===== src/rtl/bkm_digit_gen.sv =====
// BKM signed-digit generator: splits a complex fixed-point operand into a stream
// of radix-2 digit pairs in {-1,0,+1}, one pair per ready/valid beat.

module bkm_digit_lane #(
   parameter int W = 8
) (
   input  logic         clk,
   input  logic         rst,
   input  logic         load,
   input  logic         step,
   input  logic [W-1:0] r_init,
   output logic [1:0]   dig,
   output logic [W-1:0] r_nxt
);
   localparam logic signed [W-1:0] THR   = W'(1) << (W-2);
   localparam logic signed [W-1:0] NTHR  = -THR;
   localparam logic signed [W+1:0] TWO_W = {2'b01, {W{1'b0}}};

   logic [W-1:0]        r;
   logic signed [W+1:0] two_r;
   logic signed [W+1:0] upd;

   always_comb begin
      dig = 2'b00;
      if ($signed(r) >= THR)
         dig = 2'b01;
      else if ($signed(r) < NTHR)
         dig = 2'b11;
   end

   assign two_r = {r[W-1], r, 1'b0};

   always_comb begin
      upd = two_r;
      case (dig)
         2'b01:   upd = two_r - TWO_W;
         2'b11:   upd = two_r + TWO_W;
         default: upd = two_r;
      endcase
   end

   // digit selection keeps upd inside the W-bit range, so the cast drops only sign copies
   assign r_nxt = W'(upd);

   always_ff @(posedge clk or posedge rst) begin
      if (rst)
         r <= '0;
      else if (load)
         r <= r_init;
      else if (step)
         r <= r_nxt;
   end
endmodule

module bkm_digit_gen #(
   parameter int W     = 8,
   parameter int N_DIG = 8,
   parameter int IDX_W = 4
) (
   input  logic             clk,
   input  logic             rst,
   input  logic             ena,
   input  logic             start,
   input  logic [W-1:0]     x_in,
   input  logic [W-1:0]     y_in,
   output logic             busy,
   output logic             dig_valid,
   input  logic             dig_ready,
   output logic [1:0]       d_x,
   output logic [1:0]       d_y,
   output logic [IDX_W-1:0] dig_idx,
   output logic             dig_last,
   output logic             done,
   output logic [W-1:0]     res_x,
   output logic [W-1:0]     res_y
);
   localparam logic [IDX_W-1:0] LAST_IDX = IDX_W'(N_DIG - 1);

   typedef enum logic [1:0] {
      S_IDLE = 2'd0,
      S_RUN  = 2'd1,
      S_DONE = 2'd2
   } state_t;

   state_t            state, state_nxt;
   logic [1:0][W-1:0] r_init;
   logic [1:0][W-1:0] r_nxt;
   logic [1:0][1:0]   dig;
   logic [IDX_W-1:0]  n;
   logic              run, last, load, xfer;

   // lane 0 carries the real part, lane 1 the imaginary part
   assign r_init = {y_in, x_in};
   assign run    = (state == S_RUN);
   assign last   = run && (n == LAST_IDX);
   assign load   = ena && (state == S_IDLE) && start;
   assign xfer   = ena && run && dig_ready;

   generate
      for (genvar i = 0; i < 2; i++) begin : g_lane
         bkm_digit_lane #(.W(W)) u_lane (
            .clk    (clk),
            .rst    (rst),
            .load   (load),
            .step   (xfer),
            .r_init (r_init[i]),
            .dig    (dig[i]),
            .r_nxt  (r_nxt[i])
         );
      end
   endgenerate

   always_comb begin
      state_nxt = state;
      case (state)
         S_IDLE:  if (start) state_nxt = S_RUN;
         S_RUN:   if (dig_ready && last) state_nxt = S_DONE;
         S_DONE:  state_nxt = S_IDLE;
         default: state_nxt = S_IDLE;
      endcase
   end

   always_ff @(posedge clk or posedge rst) begin
      if (rst)
         state <= S_IDLE;
      else if (ena)
         state <= state_nxt;
   end

   always_ff @(posedge clk or posedge rst) begin
      if (rst) begin
         n     <= '0;
         res_x <= '0;
         res_y <= '0;
      end else if (load) begin
         n <= '0;
      end else if (xfer) begin
         if (last) begin
            n     <= '0;
            res_x <= r_nxt[0];
            res_y <= r_nxt[1];
         end else begin
            n <= n + IDX_W'(1);
         end
      end
   end

   // digits are forced to zero outside RUN so an idle residual never leaks out
   assign busy      = run;
   assign dig_valid = run;
   assign dig_last  = last;
   assign done      = (state == S_DONE);
   assign dig_idx   = n;
   assign d_x       = run ? dig[0] : 2'b00;
   assign d_y       = run ? dig[1] : 2'b00;
endmodule

===== config.mk =====
export PLATFORM = ihp-sg13g2
export DESIGN_NAME = bkm_digit_gen
export DESIGN_NICKNAME = d
export VERILOG_FILES = /design/src/rtl/bkm_digit_gen.sv
export SDC_FILE = /design/constraint.sdc
export NUM_CORES = 1
export LEC_CHECK = 0
export BUFFER_PORTS_ARGS = -buffer_cell sg13g2_buf_4
export CAP_MARGIN = 20
export CELL_PAD_IN_SITES_DETAIL_PLACEMENT = 0
export CELL_PAD_IN_SITES_GLOBAL_PLACEMENT = 2
export CORE_ASPECT_RATIO = 1.5
export CORE_MARGIN = 25
export CORE_UTILIZATION = 38
export DETAILED_ROUTE_END_ITERATION = 10
export GPL_TIMING_DRIVEN = 0
export HOLD_SLACK_MARGIN = 0.03
export PLACE_DENSITY_LB_ADDON = 0.3
export SLEW_MARGIN = 20
export SYNTH_ARGS = -nofsm -noshare
export SYNTH_HDL_FRONTEND = slang
export SYNTH_SLANG_ARGS = --single-unit
export TNS_END_PERCENT = 10

===== constraint.sdc =====
create_clock -name clk -period 2.75 [get_ports clk]
set_input_delay 0.1375 -clock clk [delete_from_list [all_inputs] [get_ports clk]]
set_output_delay 0.1375 -clock clk [all_outputs]
set_load 0.05 [all_outputs]

===== ihp-sg13g2_excerpts/config.mk =====
# From ihp-sg13g2/config.mk (excerpt)
# The design's config.mk overrides what is set with ?=.
export DONT_USE_CELLS += \
sg13g2_lgcp_1 \
sg13g2_sighold \
sg13g2_slgcp_1 \
sg13g2_dfrbp_2
export IO_PLACER_V ?= Metal2
export IO_PLACER_H ?= Metal3
export MIN_ROUTING_LAYER    ?= Metal2
export MAX_ROUTING_LAYER    ?= Metal5

===== ihp-sg13g2_excerpts/tech.lef =====
# From ihp-sg13g2/lef/sg13g2_tech.lef (excerpt)
LAYER Metal2
  TYPE ROUTING ;
  DIRECTION VERTICAL ;
  PITCH 0.48 ;
  WIDTH 0.20 ;
END Metal2
LAYER Metal3
  TYPE ROUTING ;
  DIRECTION HORIZONTAL ;
  PITCH 0.42 ;
  WIDTH 0.20 ;
END Metal3
LAYER Metal4
  TYPE ROUTING ;
  DIRECTION VERTICAL ;
  PITCH 0.48 ;
  WIDTH 0.20 ;
END Metal4
LAYER Metal5
  TYPE ROUTING ;
  DIRECTION HORIZONTAL ;
  PITCH 0.42 ;
  WIDTH 0.20 ;
END Metal5
# From ihp-sg13g2/lef/sg13g2_stdcell.lef (excerpt)
SITE CoreSite
  CLASS CORE ;
  SIZE 0.48 BY 3.78 ;
END CoreSite

===== ihp-sg13g2_excerpts/setRC.tcl =====
# From ihp-sg13g2/setRC.tcl (excerpt)
# Resistance in kohm and capacitance in pF, per um of wire. Final timing uses extracted values instead.
set_layer_rc -layer Metal2 -resistance 2.53519E-03 -capacitance 1.69121E-04
set_layer_rc -layer Metal3 -resistance 1.54329E-03 -capacitance 1.82832E-04
set_layer_rc -layer Metal4 -resistance 6.31424E-04 -capacitance 1.66454E-04
set_layer_rc -layer Metal5 -resistance 6.84051E-04 -capacitance 8.57431E-05
set_wire_rc -signal -resistance 2.07259E-03 -capacitance 1.73072E-04
set_wire_rc -clock -resistance 2.48603E-03 -capacitance 1.44812E-04

===== ihp-sg13g2_excerpts/cells.lib =====
/* Parts of the Liberty data used for synthesis and timing (excerpt, values as in the source).
   Cells: for some kinds of gate, the type with the most instances after synthesis (run 1). Some
   cells of the worst setup path after layout (run 1) are included. Some of that path's arcs have
   their delay table, with only the index points near the path's slews and loads. Where several
   tables fit an arc's edges, the slowest sets its delay; tables that set no delay on this path are
   left out. The other tables are samples, cut to their first index points. Everything else is left
   out. */
/* ihp-sg13g2/lib/sg13g2_stdcell_typ_1p20V_25C.lib */
library (sg13g2_stdcell_typ_1p20V_25C) {
  delay_model : table_lookup;
  capacitive_load_unit (1,pf);
  leakage_power_unit : "1pW";
  time_unit : "1ns";
  voltage_unit : "1V";
  nom_temperature : 25;
  nom_voltage : 1.2;
  operating_conditions (sg13g2_stdcell_typ_1p20V_25C) {
    process : 1;
    temperature : 25;
    voltage : 1.2;
  }
  lu_table_template (TIMING_DELAY_7x7ds1) {
    variable_1 : input_net_transition;
    variable_2 : total_output_net_capacitance;
  }
  power_lut_template (passive_POWER_7x1ds1) {
    variable_1 : input_transition_time;
  }
  cell (sg13g2_a22oi_1) {
    area : 10.8486;
    cell_leakage_power : 138.865;
    pin (Y) {
      direction : "output";
      function : "!((A1*A2)+(B1*B2))";
      max_capacitance : 0.3;
    }
    pin (A1) {
      direction : "input";
      capacitance : 0.00310361;
      rise_capacitance : 0.00308057;
      fall_capacitance : 0.00312665;
    }
    pin (A2) {
      direction : "input";
      capacitance : 0.00309569;
      rise_capacitance : 0.00314706;
      fall_capacitance : 0.00304433;
    }
    pin (B1) {
      direction : "input";
      capacitance : 0.00303787;
      rise_capacitance : 0.00317505;
      fall_capacitance : 0.0029007;
    }
    pin (B2) {
      direction : "input";
      capacitance : 0.00301539;
      rise_capacitance : 0.00307879;
      fall_capacitance : 0.002952;
    }
  }
  cell (sg13g2_buf_16) {
    area : 45.36;
    pin (X) {
      direction : "output";
      function : "A";
      max_capacitance : 4.8;
      timing () {
        related_pin : "A";
        timing_sense : positive_unate;
        timing_type : combinational;
        cell_rise (TIMING_DELAY_7x7ds1) {
          index_1 ("0.0186, 0.0966");
          index_2 ("0.001, 0.3744, 0.624");
          values ( \
            "0.0559696, 0.129942, 0.174003", \
            "0.09361, 0.168776, 0.212744" \
          );
        }
      }
    }
    pin (A) {
      direction : "input";
      capacitance : 0.0170499;
      rise_capacitance : 0.0173358;
      fall_capacitance : 0.016764;
    }
  }
  cell (sg13g2_dfrbpq_1) {
    area : 48.9888;
    cell_leakage_power : 510.516;
    pin (Q) {
      direction : "output";
      function : "IQ";
      max_capacitance : 0.3;
      timing () {
        related_pin : "CLK";
        timing_sense : non_unate;
        timing_type : rising_edge;
        cell_rise (TIMING_DELAY_7x7ds1) {
          index_1 ("0.0186, 0.0966");
          index_2 ("0.0234, 0.039, 0.0648");
          values ( \
            "0.221556, 0.264872, 0.336742", \
            "0.259702, 0.303134, 0.374646" \
          );
        }
      }
    }
    pin (CLK) {
      direction : "input";
      capacitance : 0.00276968;
      rise_capacitance : 0.00296935;
      fall_capacitance : 0.00253673;
      internal_power () {
        rise_power (passive_POWER_7x1ds1) {
          index_1 ("0.0186, 0.0966, 0.174");
          values ( \
            "0.0110468, 0.0106605, 0.0106869" \
          );
        }
      }
    }
    pin (D) {
      direction : "input";
      capacitance : 0.00141962;
      rise_capacitance : 0.00140953;
      fall_capacitance : 0.00142972;
    }
    pin (RESET_B) {
      direction : "input";
      capacitance : 0.00508666;
      rise_capacitance : 0.00509659;
      fall_capacitance : 0.00507838;
    }
    ff (IQ,IQN) {
      clear : "RESET_B'";
      clocked_on : "CLK";
      next_state : "D";
    }
  }
  cell (sg13g2_inv_1) {
    area : 5.4432;
    cell_leakage_power : 63.0032;
    pin (Y) {
      direction : "output";
      function : "!(A)";
      max_capacitance : 0.3;
    }
    pin (A) {
      direction : "input";
      capacitance : 0.00286745;
      rise_capacitance : 0.0029192;
      fall_capacitance : 0.00281571;
    }
  }
  cell (sg13g2_inv_4) {
    area : 10.8864;
    pin (Y) {
      direction : "output";
      function : "!(A)";
      max_capacitance : 1.2;
      timing () {
        related_pin : "A";
        timing_sense : negative_unate;
        timing_type : combinational;
        cell_rise (TIMING_DELAY_7x7ds1) {
          index_1 ("0.0966, 0.174");
          index_2 ("0.001, 0.0936, 0.156");
          values ( \
            "0.031066, 0.126824, 0.17191", \
            "0.0379709, 0.16034, 0.210845" \
          );
        }
      }
    }
    pin (A) {
      direction : "input";
      capacitance : 0.0112211;
      rise_capacitance : 0.0114223;
      fall_capacitance : 0.0110198;
    }
  }
  cell (sg13g2_mux2_1) {
    area : 18.144;
    cell_leakage_power : 246.339;
    pin (X) {
      direction : "output";
      function : "(!S*A0)+(S*A1)";
      max_capacitance : 0.3;
      timing () {
        related_pin : "S";
        timing_sense : negative_unate;
        timing_type : combinational;
        when : "(A0 * !A1)";
        cell_fall (TIMING_DELAY_7x7ds1) {
          index_1 ("0.174, 0.3294, 0.6408");
          index_2 ("0.001, 0.0234");
          values ( \
            "0.193266, 0.259153", \
            "0.223782, 0.289763", \
            "0.268417, 0.334422" \
          );
        }
      }
    }
    pin (A0) {
      direction : "input";
      capacitance : 0.00278055;
      rise_capacitance : 0.00282301;
      fall_capacitance : 0.00273808;
    }
    pin (A1) {
      direction : "input";
      capacitance : 0.00288461;
      rise_capacitance : 0.0029269;
      fall_capacitance : 0.00284232;
    }
    pin (S) {
      direction : "input";
      capacitance : 0.00505031;
      rise_capacitance : 0.00509659;
      fall_capacitance : 0.00500403;
    }
  }
  cell (sg13g2_nand2b_2) {
    area : 14.5152;
    pin (Y) {
      direction : "output";
      function : "!(!A_N*B)";
      max_capacitance : 0.6;
      timing () {
        related_pin : "B";
        timing_sense : negative_unate;
        timing_type : combinational;
        cell_fall (TIMING_DELAY_7x7ds1) {
          index_1 ("0.0966, 0.174");
          index_2 ("0.001, 0.0468, 0.078");
          values ( \
            "0.0485484, 0.170376, 0.237851", \
            "0.0602434, 0.206255, 0.277839" \
          );
        }
      }
    }
    pin (A_N) {
      direction : "input";
      capacitance : 0.00219968;
      rise_capacitance : 0.00223209;
      fall_capacitance : 0.00216728;
    }
    pin (B) {
      direction : "input";
      capacitance : 0.00561566;
      rise_capacitance : 0.00570838;
      fall_capacitance : 0.00552294;
    }
  }
  cell (sg13g2_o21ai_1) {
    area : 9.072;
    cell_leakage_power : 126.64;
    pin (Y) {
      direction : "output";
      function : "!((A1+A2)*B1)";
      max_capacitance : 0.3;
    }
    pin (A1) {
      direction : "input";
      capacitance : 0.00337155;
      rise_capacitance : 0.00346418;
      fall_capacitance : 0.00327892;
    }
    pin (A2) {
      direction : "input";
      capacitance : 0.0033406;
      rise_capacitance : 0.00352754;
      fall_capacitance : 0.00315366;
    }
    pin (B1) {
      direction : "input";
      capacitance : 0.00320963;
      rise_capacitance : 0.00329962;
      fall_capacitance : 0.00311964;
    }
  }
}

The excerpt's cells in the synthesized netlist (run 1)
Instances and area: dfrbpq_1 (number 36, total area 1763.6 um^2); mux2_1 (number 22, total area 399.2 um^2); inv_1 (number 16, total area 87.1 um^2); o21ai_1 (number 13, total area 117.9 um^2); a22oi_1 (number 10, total area 108.5 um^2); buf_16 (number 1, total area 45.4 um^2); nand2b_2 (number 1, total area 14.5 um^2); inv_4 (number 1, total area 10.9 um^2); types not in the excerpt (20) (number 43, total area 440.9 um^2); all cells (number 143, total area 2987.9 um^2).

Slew, load and delay along the final worst setup path (run 1)
With extracted wires. A load is pins plus wire; the timer also models wire resistance, so a delay can differ from the table's value at that load.

Kind: reg2reg. Launch clock arrival: 0.2242 ns.

Arc by arc: dfrbpq_1 (timing arc CLK->Q, edges rise->rise, wire delay to the input 0.0000 ns, input transition 0.0405 ns, fanout 6, load 0.0320 pF, arc delay 0.2558 ns); nand2b_2 (timing arc B->Y, edges rise->fall, wire delay to the input 0.0003 ns, input transition 0.1350 ns, fanout 6, load 0.0379 pF, arc delay 0.1620 ns); inv_4 (timing arc A->Y, edges fall->rise, wire delay to the input 0.0003 ns, input transition 0.1423 ns, fanout 4, load 0.0140 pF, arc delay 0.0508 ns); and3_1 (timing arc C->X, edges rise->rise, wire delay to the input 0.0001 ns, input transition 0.0409 ns, fanout 1, load 0.0094 pF, arc delay 0.1395 ns); buf_8 (timing arc A->X, edges rise->rise, wire delay to the input 0.0000 ns, input transition 0.0546 ns, fanout 3, load 0.0177 pF, arc delay 0.0798 ns); buf_1 (timing arc A->X, edges rise->rise, wire delay to the input 0.0003 ns, input transition 0.0237 ns, fanout 8, load 0.0530 pF, arc delay 0.2000 ns); and2_1 (timing arc A->X, edges rise->rise, wire delay to the input 0.0002 ns, input transition 0.2203 ns, fanout 1, load 0.0091 pF, arc delay 0.1543 ns); buf_8 (timing arc A->X, edges rise->rise, wire delay to the input 0.0000 ns, input transition 0.0538 ns, fanout 6, load 0.0541 pF, arc delay 0.0936 ns); buf_16 (timing arc A->X, edges rise->rise, wire delay to the input 0.0004 ns, input transition 0.0399 ns, fanout 3, load 0.0183 pF, arc delay 0.0697 ns); buf_1 (timing arc A->X, edges rise->rise, wire delay to the input 0.0001 ns, input transition 0.0196 ns, fanout 8, load 0.0670 pF, arc delay 0.2367 ns); mux2_1 (timing arc S->X, edges rise->fall, wire delay to the input 0.0011 ns, input transition 0.2764 ns, fanout 1, load 0.0047 pF, arc delay 0.2243 ns).

Data arrival time: 1.8935 ns. Required time: 2.8551 ns. Path slack: 0.9616 ns.

==> flow_summary.json, run 1 <==
{
  "vias": 1213,
  "path_cells": "nand2b_2 -> inv_4 -> and3_1 -> buf_8 -> buf_1 -> and2_1 -> buf_8 -> buf_16 -> buf_1 -> mux2_1",
  "cts_setup_buffers": 0,
  "max_stage_delay_ns": 0.26,
  "drive_gt1_share_pct": 29.8,
  "ys_seq_area_share_pct": 59.0,
  "grt_pass1_vias": 1353,
  "avgRoutedWirePerCell_um": 29.9,
  "ys_types": 28,
  "finalNetCount": 234,
  "overflow": 0,
  "start_util_pct": 39.5,
  "io_pins": 49,
  "fmax_mhz": 559,
  "synth_top_area_share_pct": 59.0,
  "setup.worst_path.start_class": "register",
  "synthesis.instances": 143,
  "insertedDiodeCount": 0,
  "num_rows": 28,
  "htree_levels": 3,
  "finalWirelength_um": 6430,
  "gp_congestion": 0.514,
  "ys_warn_count": 1,
  "p_leak_nw": 256,
  "crit_arrival_ns": 1.89,
  "holdBufCountCts": 0,
  "clkTransAtPathRegs_ns": 0.04,
  "use_metal4_pct": 0,
  "drtIter0Drc": 63,
  "final_common_cell": "buf_4",
  "setup_tns_ns": 0,
  "drv_fanout": 0,
  "ctsResizeCount": 0,
  "clock_skew_ns": 0.00476,
  "clock-root-buffer": "buf_4",
  "grt.total_usage_pct": 4.73,
  "drc": 0,
  "clock_sinks": 36,
  "routed-wl-metal4_um": 35,
  "metal2Wirelength_um": 3700,
  "rsz0062_at_grt": "no",
  "setup_viol": 0,
  "numPortBuffers": 46,
  "use_metal2_pct": 12.8,
  "grt_pass1_wl_um": 9890,
  "antenna_left": 0,
  "die_x_um": 122,
  "worst_pin_slew_ns": 0.276,
  "endpoint_kind": "register",
  "use_metal3_pct": 6.81,
  "yosysTopAreaCell": "dfrbpq_1",
  "die_height_um": 159,
  "cap_violations": 0,
  "area_growth_pct": 30.6,
  "crit_fanout": 8,
  "dpl.hpwl_um": 5140,
  "busiest_layer": "Metal2",
  "viasPerCell": 5.64,
  "slew-limit-headroom_pct": 89.0,
  "syn_area_sq_um": 2990,
  "cts_tree": "built",
  "path_class": "register to register",
  "drtPass1Iterations": 4,
  "report.final.hold_viol_count": 0,
  "dpl-instance-area_sq_um": 3750,
  "synth.top_cells.by_area": "dfrbpq_1, mux2_1, o21ai_1",
  "post-route-period-util_pct": 65.0,
  "slowest_stage": "dfrbpq_1",
  "slew_violations": 0,
  "taps": 0,
  "antenna_found_initial": 0,
  "p_per_area_nw_per_um2": 478,
  "final_area_sq_um": 3900,
  "core_sq_um": 7570,
  "insertion_delay_ns": 0.22,
  "wl_metal3_um": 2700,
  "status": "finished clean",
  "fin_total_pwr_mw": 1.87,
  "finalCriticalPeriod_ns": 1.79,
  "grt_max_degree": 9,
  "ys_ff_latch": 36,
  "holdCritPathClass": "primary input to register",
  "vdd_ir_drop_max_v": 0.00595,
  "required_ns": 2.86,
  "avgSynthCellArea_sq_um": 20.9,
  "clk_path_buf_depth": 2,
  "layout_common_cells": "buf_4, dfrbpq_1, mux2_1",
  "numCtsBuffers": 9,
  "dieArea_sq_um": 19400
}
## critical path: cells and delay by family (launching register included)
family / cells / cell delay (ns)
buf+inv: 6 / 0.73
flops: 1 / 0.26
simple gates: 3 / 0.45
mux: 1 / 0.22
## final timing paths
path                             from                    end  slack [ns]  cells past startpoint
max in group asynchronous         rst  g_lane[1].u_lane.r[2]        1.91                      5
setup / recovery             state[0]               res_y[3]        0.96                     10
hold reg to reg            dig_idx[3]             dig_idx[3]        0.32                      2
hold / removal                x_in[0]  g_lane[0].u_lane.r[0]        0.08                      3
min in group asynchronous         rst               state[0]        0.27                      3
setup reg to reg             state[0]               res_y[3]        0.96                     10
## synth_stat cells, drive strengths merged
| cell | number |
|---|---|
| and3 | 1 |
| inv | 17 |
| xnor2 | 4 |
| nand2b | 5 |
| nor3 | 4 |
| a22oi | 10 |
| and2 | 2 |
| tielo | 1 |
| nand2 | 6 |
| nand4 | 1 |
| buf | 10 |
| mux2 | 22 |
| o21ai | 13 |
| a21oi | 1 |
| nand3 | 1 |
| xor2 | 1 |
| dfrbpq | 36 |
| nor2 | 5 |
| or2 | 1 |
| nor2b | 1 |
| a221oi | 1 |
## per-layer routing
layer	vias up	share of wire, %
Metal5	-	0
Metal4	0	0.54
Metal3	16	42
Metal1	652	-
Metal2	545	57
## cell type report
type	instances	area (sq um)
Clock inverter	4	21.8
Inverter	17	98.0
Multi-Input combinational cell	79	965
Sequential cell	36	1760
Fill cell	434	3670
Timing Repair Buffer	58	755
Buffer	10	154
Tie cell	2	14.5
Clock buffer	9	131
## per-stage QoR
step	setup slack, ns	utilization, %	std cells	hold slack (ns)
after floorplan	1.55	-	144	0.233
after global placement	1.48	48.4	190	0.297
after detailed placement	0.960	49.5	202	0.303
after CTS	0.945	51.6	215	0.0766
after global routing	0.837	51.6	215	0.0802
final	0.962	51.6	215	0.0818
## cells by family after synthesis
family,synth area share (%)
flip-flops,59.0
AND/OR/NAND/NOR,8.14
buffers and inverters,8.44
AO/OA/AOI/OAI,8.37
multiplexers,13.4
XOR/XNOR,2.43
other,0.243
## where the power goes
part | internal, mW | total, mW | switching [mW]
clock | 0.124 | 0.241 | 0.117
sequential | 0.936 | 1.02 | 0.0847
combinational | 0.257 | 0.605 | 0.348
total | 1.32 | 1.87 | 0.549
## registers in the layout, summed over array words and instances, names as in the netlist
register	cells
g_lane.u_lane.r	16
res_x	7
res_y	7
dig_idx	4
state	2
Note: power is estimated with default switching activity, not from simulation.
==> inputs of run 2 (changes only) <==
- ABC_AREA: default -> 1
- CORE_UTILIZATION: 38 -> 33
- clock period: 2.75 -> 1.8 ns (I/O delays scaled with it)
==> run 2 against run 1 <==
Count of clock-buffer cells in the layout is the same. Critical endpoint is now dig_last. Largest power group unchanged. Die area grew 14%. Clock power grew 59%.
==> flow_summary.json, run 2 <==
{
  "cp_num_cells": 7,
  "antenna_found_initial": 0,
  "vias": 1444,
  "holdBufCountCts": 2,
  "overflow": 0,
  "gp_congestion": 0.480,
  "finalNetCount": 313,
  "num_rows": 31,
  "ys_warn_count": 1,
  "endpoint_kind": "output pin",
  "rrSetupSlack_ns": 0.45,
  "required_ns": 1.71,
  "r2r_end": "g_lane[0].u_lane.r[7]",
  "die_height_um": 170,
  "p_per_area_nw_per_um2": 510,
  "clock_sinks": 36,
  "setup_tns_ns": 0,
  "slew_violations": 0,
  "taps": 0,
  "setup_viol": 0,
  "setup.worst_path.start_class": "register",
  "area_growth_pct": 29.9,
  "routed-wl-metal4_um": 11,
  "ys_types": 17,
  "cts_tree": "built",
  "clock_skew_ns": 0.00566,
  "largest_register": "g_lane.u_lane.r",
  "rsz0062_at_grt": "no",
  "status": "finished clean",
  "synth.most_common_cell": "nand2_1",
  "fmax_mhz": 638,
  "cts_setup_buffers": 0,
  "grt_pass1_wl_um": 11000,
  "metal2Wirelength_um": 4300,
  "cap_violations": 0,
  "drive_gt1_share_pct": 22.4,
  "insertedDiodeCount": 0,
  "antenna_left": 0,
  "synth.top_cells.by_area": "dfrbpq_1, nand2_1, nor2b_1",
  "viasPerCell": 4.91,
  "holdCritPathClass": "primary input to register",
  "dieArea_sq_um": 22200,
  "synthFlopType": "dfrbpq_1",
  "post-route-period-util_pct": 87.1,
  "dpl.cell_count": 279,
  "crit_arrival_ns": 1.48,
  "die_x_um": 130,
  "vdd_ir_drop_max_v": 0.00337,
  "clock-root-buffer": "buf_4",
  "holdWs_ns": 0.0785,
  "avgSynthCellArea_sq_um": 14.6,
  "core_sq_um": 9340,
  "grt_max_degree": 9,
  "numCtsBuffers": 9,
  "insertion_delay_ns": 0.23,
  "synth_top_area_share_pct": 55.2,
  "path_class": "register to output pin",
  "ctsResizeCount": 0,
  "layout_common_cells": "nand2_1, buf_4, dfrbpq_1",
  "ys_ff_latch": 36,
  "drtIter0Drc": 42,
  "yosysTopAreaCell": "dfrbpq_1",
  "rr_worst_depth": 9,
  "start_util_pct": 34.2,
  "syn_area_sq_um": 3190,
  "max_stage_delay_ns": 0.22,
  "worstSetupStartpoint": "dig_idx[0]",
  "slew-limit-headroom_pct": 90.3,
  "crit_fanout": 8,
  "path_cells": "nand2_2 -> nor3_2 -> buf_1 -> buf_2 -> buf_1 -> and2_1 -> buf_4",
  "worstHoldStart": "ena",
  "cpMostUsedCell": "buf_1",
  "clk_path_buf_depth": 2,
  "grt.total_usage_pct": 4.73,
  "finalWirelength_um": 7200,
  "grt_pass1_vias": 1533,
  "worst_pin_slew_ns": 0.243,
  "ys_seq_area_share_pct": 55.2,
  "synthesis.instances": 219,
  "fin_cells": 294,
  "dpl.hpwl_um": 5760,
  "numPortBuffers": 46,
  "path_buf_inv": 4,
  "synthTopCellsByCount": "nand2_1, dfrbpq_1, nor2b_1, nor2_1, inv_1",
  "wl_metal3_um": 2890,
  "crit_family": "buffers and inverters",
  "io_pins": 49,
  "reg_top3": "g_lane.u_lane.r (16), res_x (7), res_y (7)",
  "drc": 0,
  "final_common_cell": "nand2_1",
  "crit_path_end": "dig_last",
  "clkTransAtPathRegs_ns": 0.04,
  "drtPass1Iterations": 4,
  "p_leak_nw": 340,
  "htree_levels": 3,
  "largest_reg_flops": 16,
  "rr_startpoint": "state[1]",
  "slowest_stage": "dfrbpq_1",
  "finalCriticalPeriod_ns": 1.57,
  "avgRoutedWirePerCell_um": 24.5,
  "report.final.hold_viol_count": 0,
  "drv_fanout": 0
}
==> run 2: cells by family (layout without fill, tap and decap cells) <==
logic type             count (synthesis)  after routing  share of synthesized area (%)
flip-flops                            36             36                           55.2
buffers and inverters                 21             95                           4.66
other                                  1              2                          0.227
AO/OA/AOI/OAI                          8              8                           2.27
AND/OR/NAND/NOR                      153            153                           37.6
==> run 2: worst min path at each step <==
stage | to | slack [ns] | depth (start not counted)
final | state[0] | 0.08 | 4
after CTS | state[0] | 0.07 | 4
after global placement | g_lane[1].u_lane.r[0] | 0.26 | 3
after floorplan | g_lane[0].u_lane.r[0] | 0.19 | 2
after detailed placement | g_lane[1].u_lane.r[0] | 0.26 | 3
after global routing | state[0] | 0.09 | 4
==> run 2: per-stage QoR <==
stage | total power [mW] | utilization [%] | cell area (sq um) | worst slack [ns]
after global placement | 1.74 | 41.4 | 3870 | 0.517
after floorplan | 1.59 | - | 3200 | 0.676
after detailed placement | 1.75 | 42.4 | 3960 | 0.443
after global routing | 2.21 | 44.4 | 4150 | 0.0646
after CTS | 2.14 | 44.4 | 4150 | 0.173
final | 2.12 | 44.4 | 4150 | 0.232
==> run 2: power breakdown <==
part	switching, mW	internal [mW]
logic	0.239	0.182
clock network	0.192	0.190
registers	0.0570	1.26
total	0.489	1.63
==> run 2: area by class of cell <==
cell class              instances  area, sq um
fillers                       624         5190
flip-flops and latches         36         1760
multi-input cells             161         1270
repair buffers                 61          795
clock buffers                   9          131
plain buffers                   8         78.0
inverters                      13         70.8
clock inverters                 4         21.8
tie cells                       2         14.5
==> run 2: layer usage <==
layer,GRT usage [%],share of wire [%],vias to the layer above
Metal1,-,-,836
Metal2,12.9,60,602
Metal3,6.79,40,6
Metal4,0,0.15,0
Metal5,0,0,-
==> run 2: tightest hold or removal path: cells and delay by family <==
family	cells	cell delay, ns
buffers and inverters	2	0.11
and+or+nand+nor	2	0.07
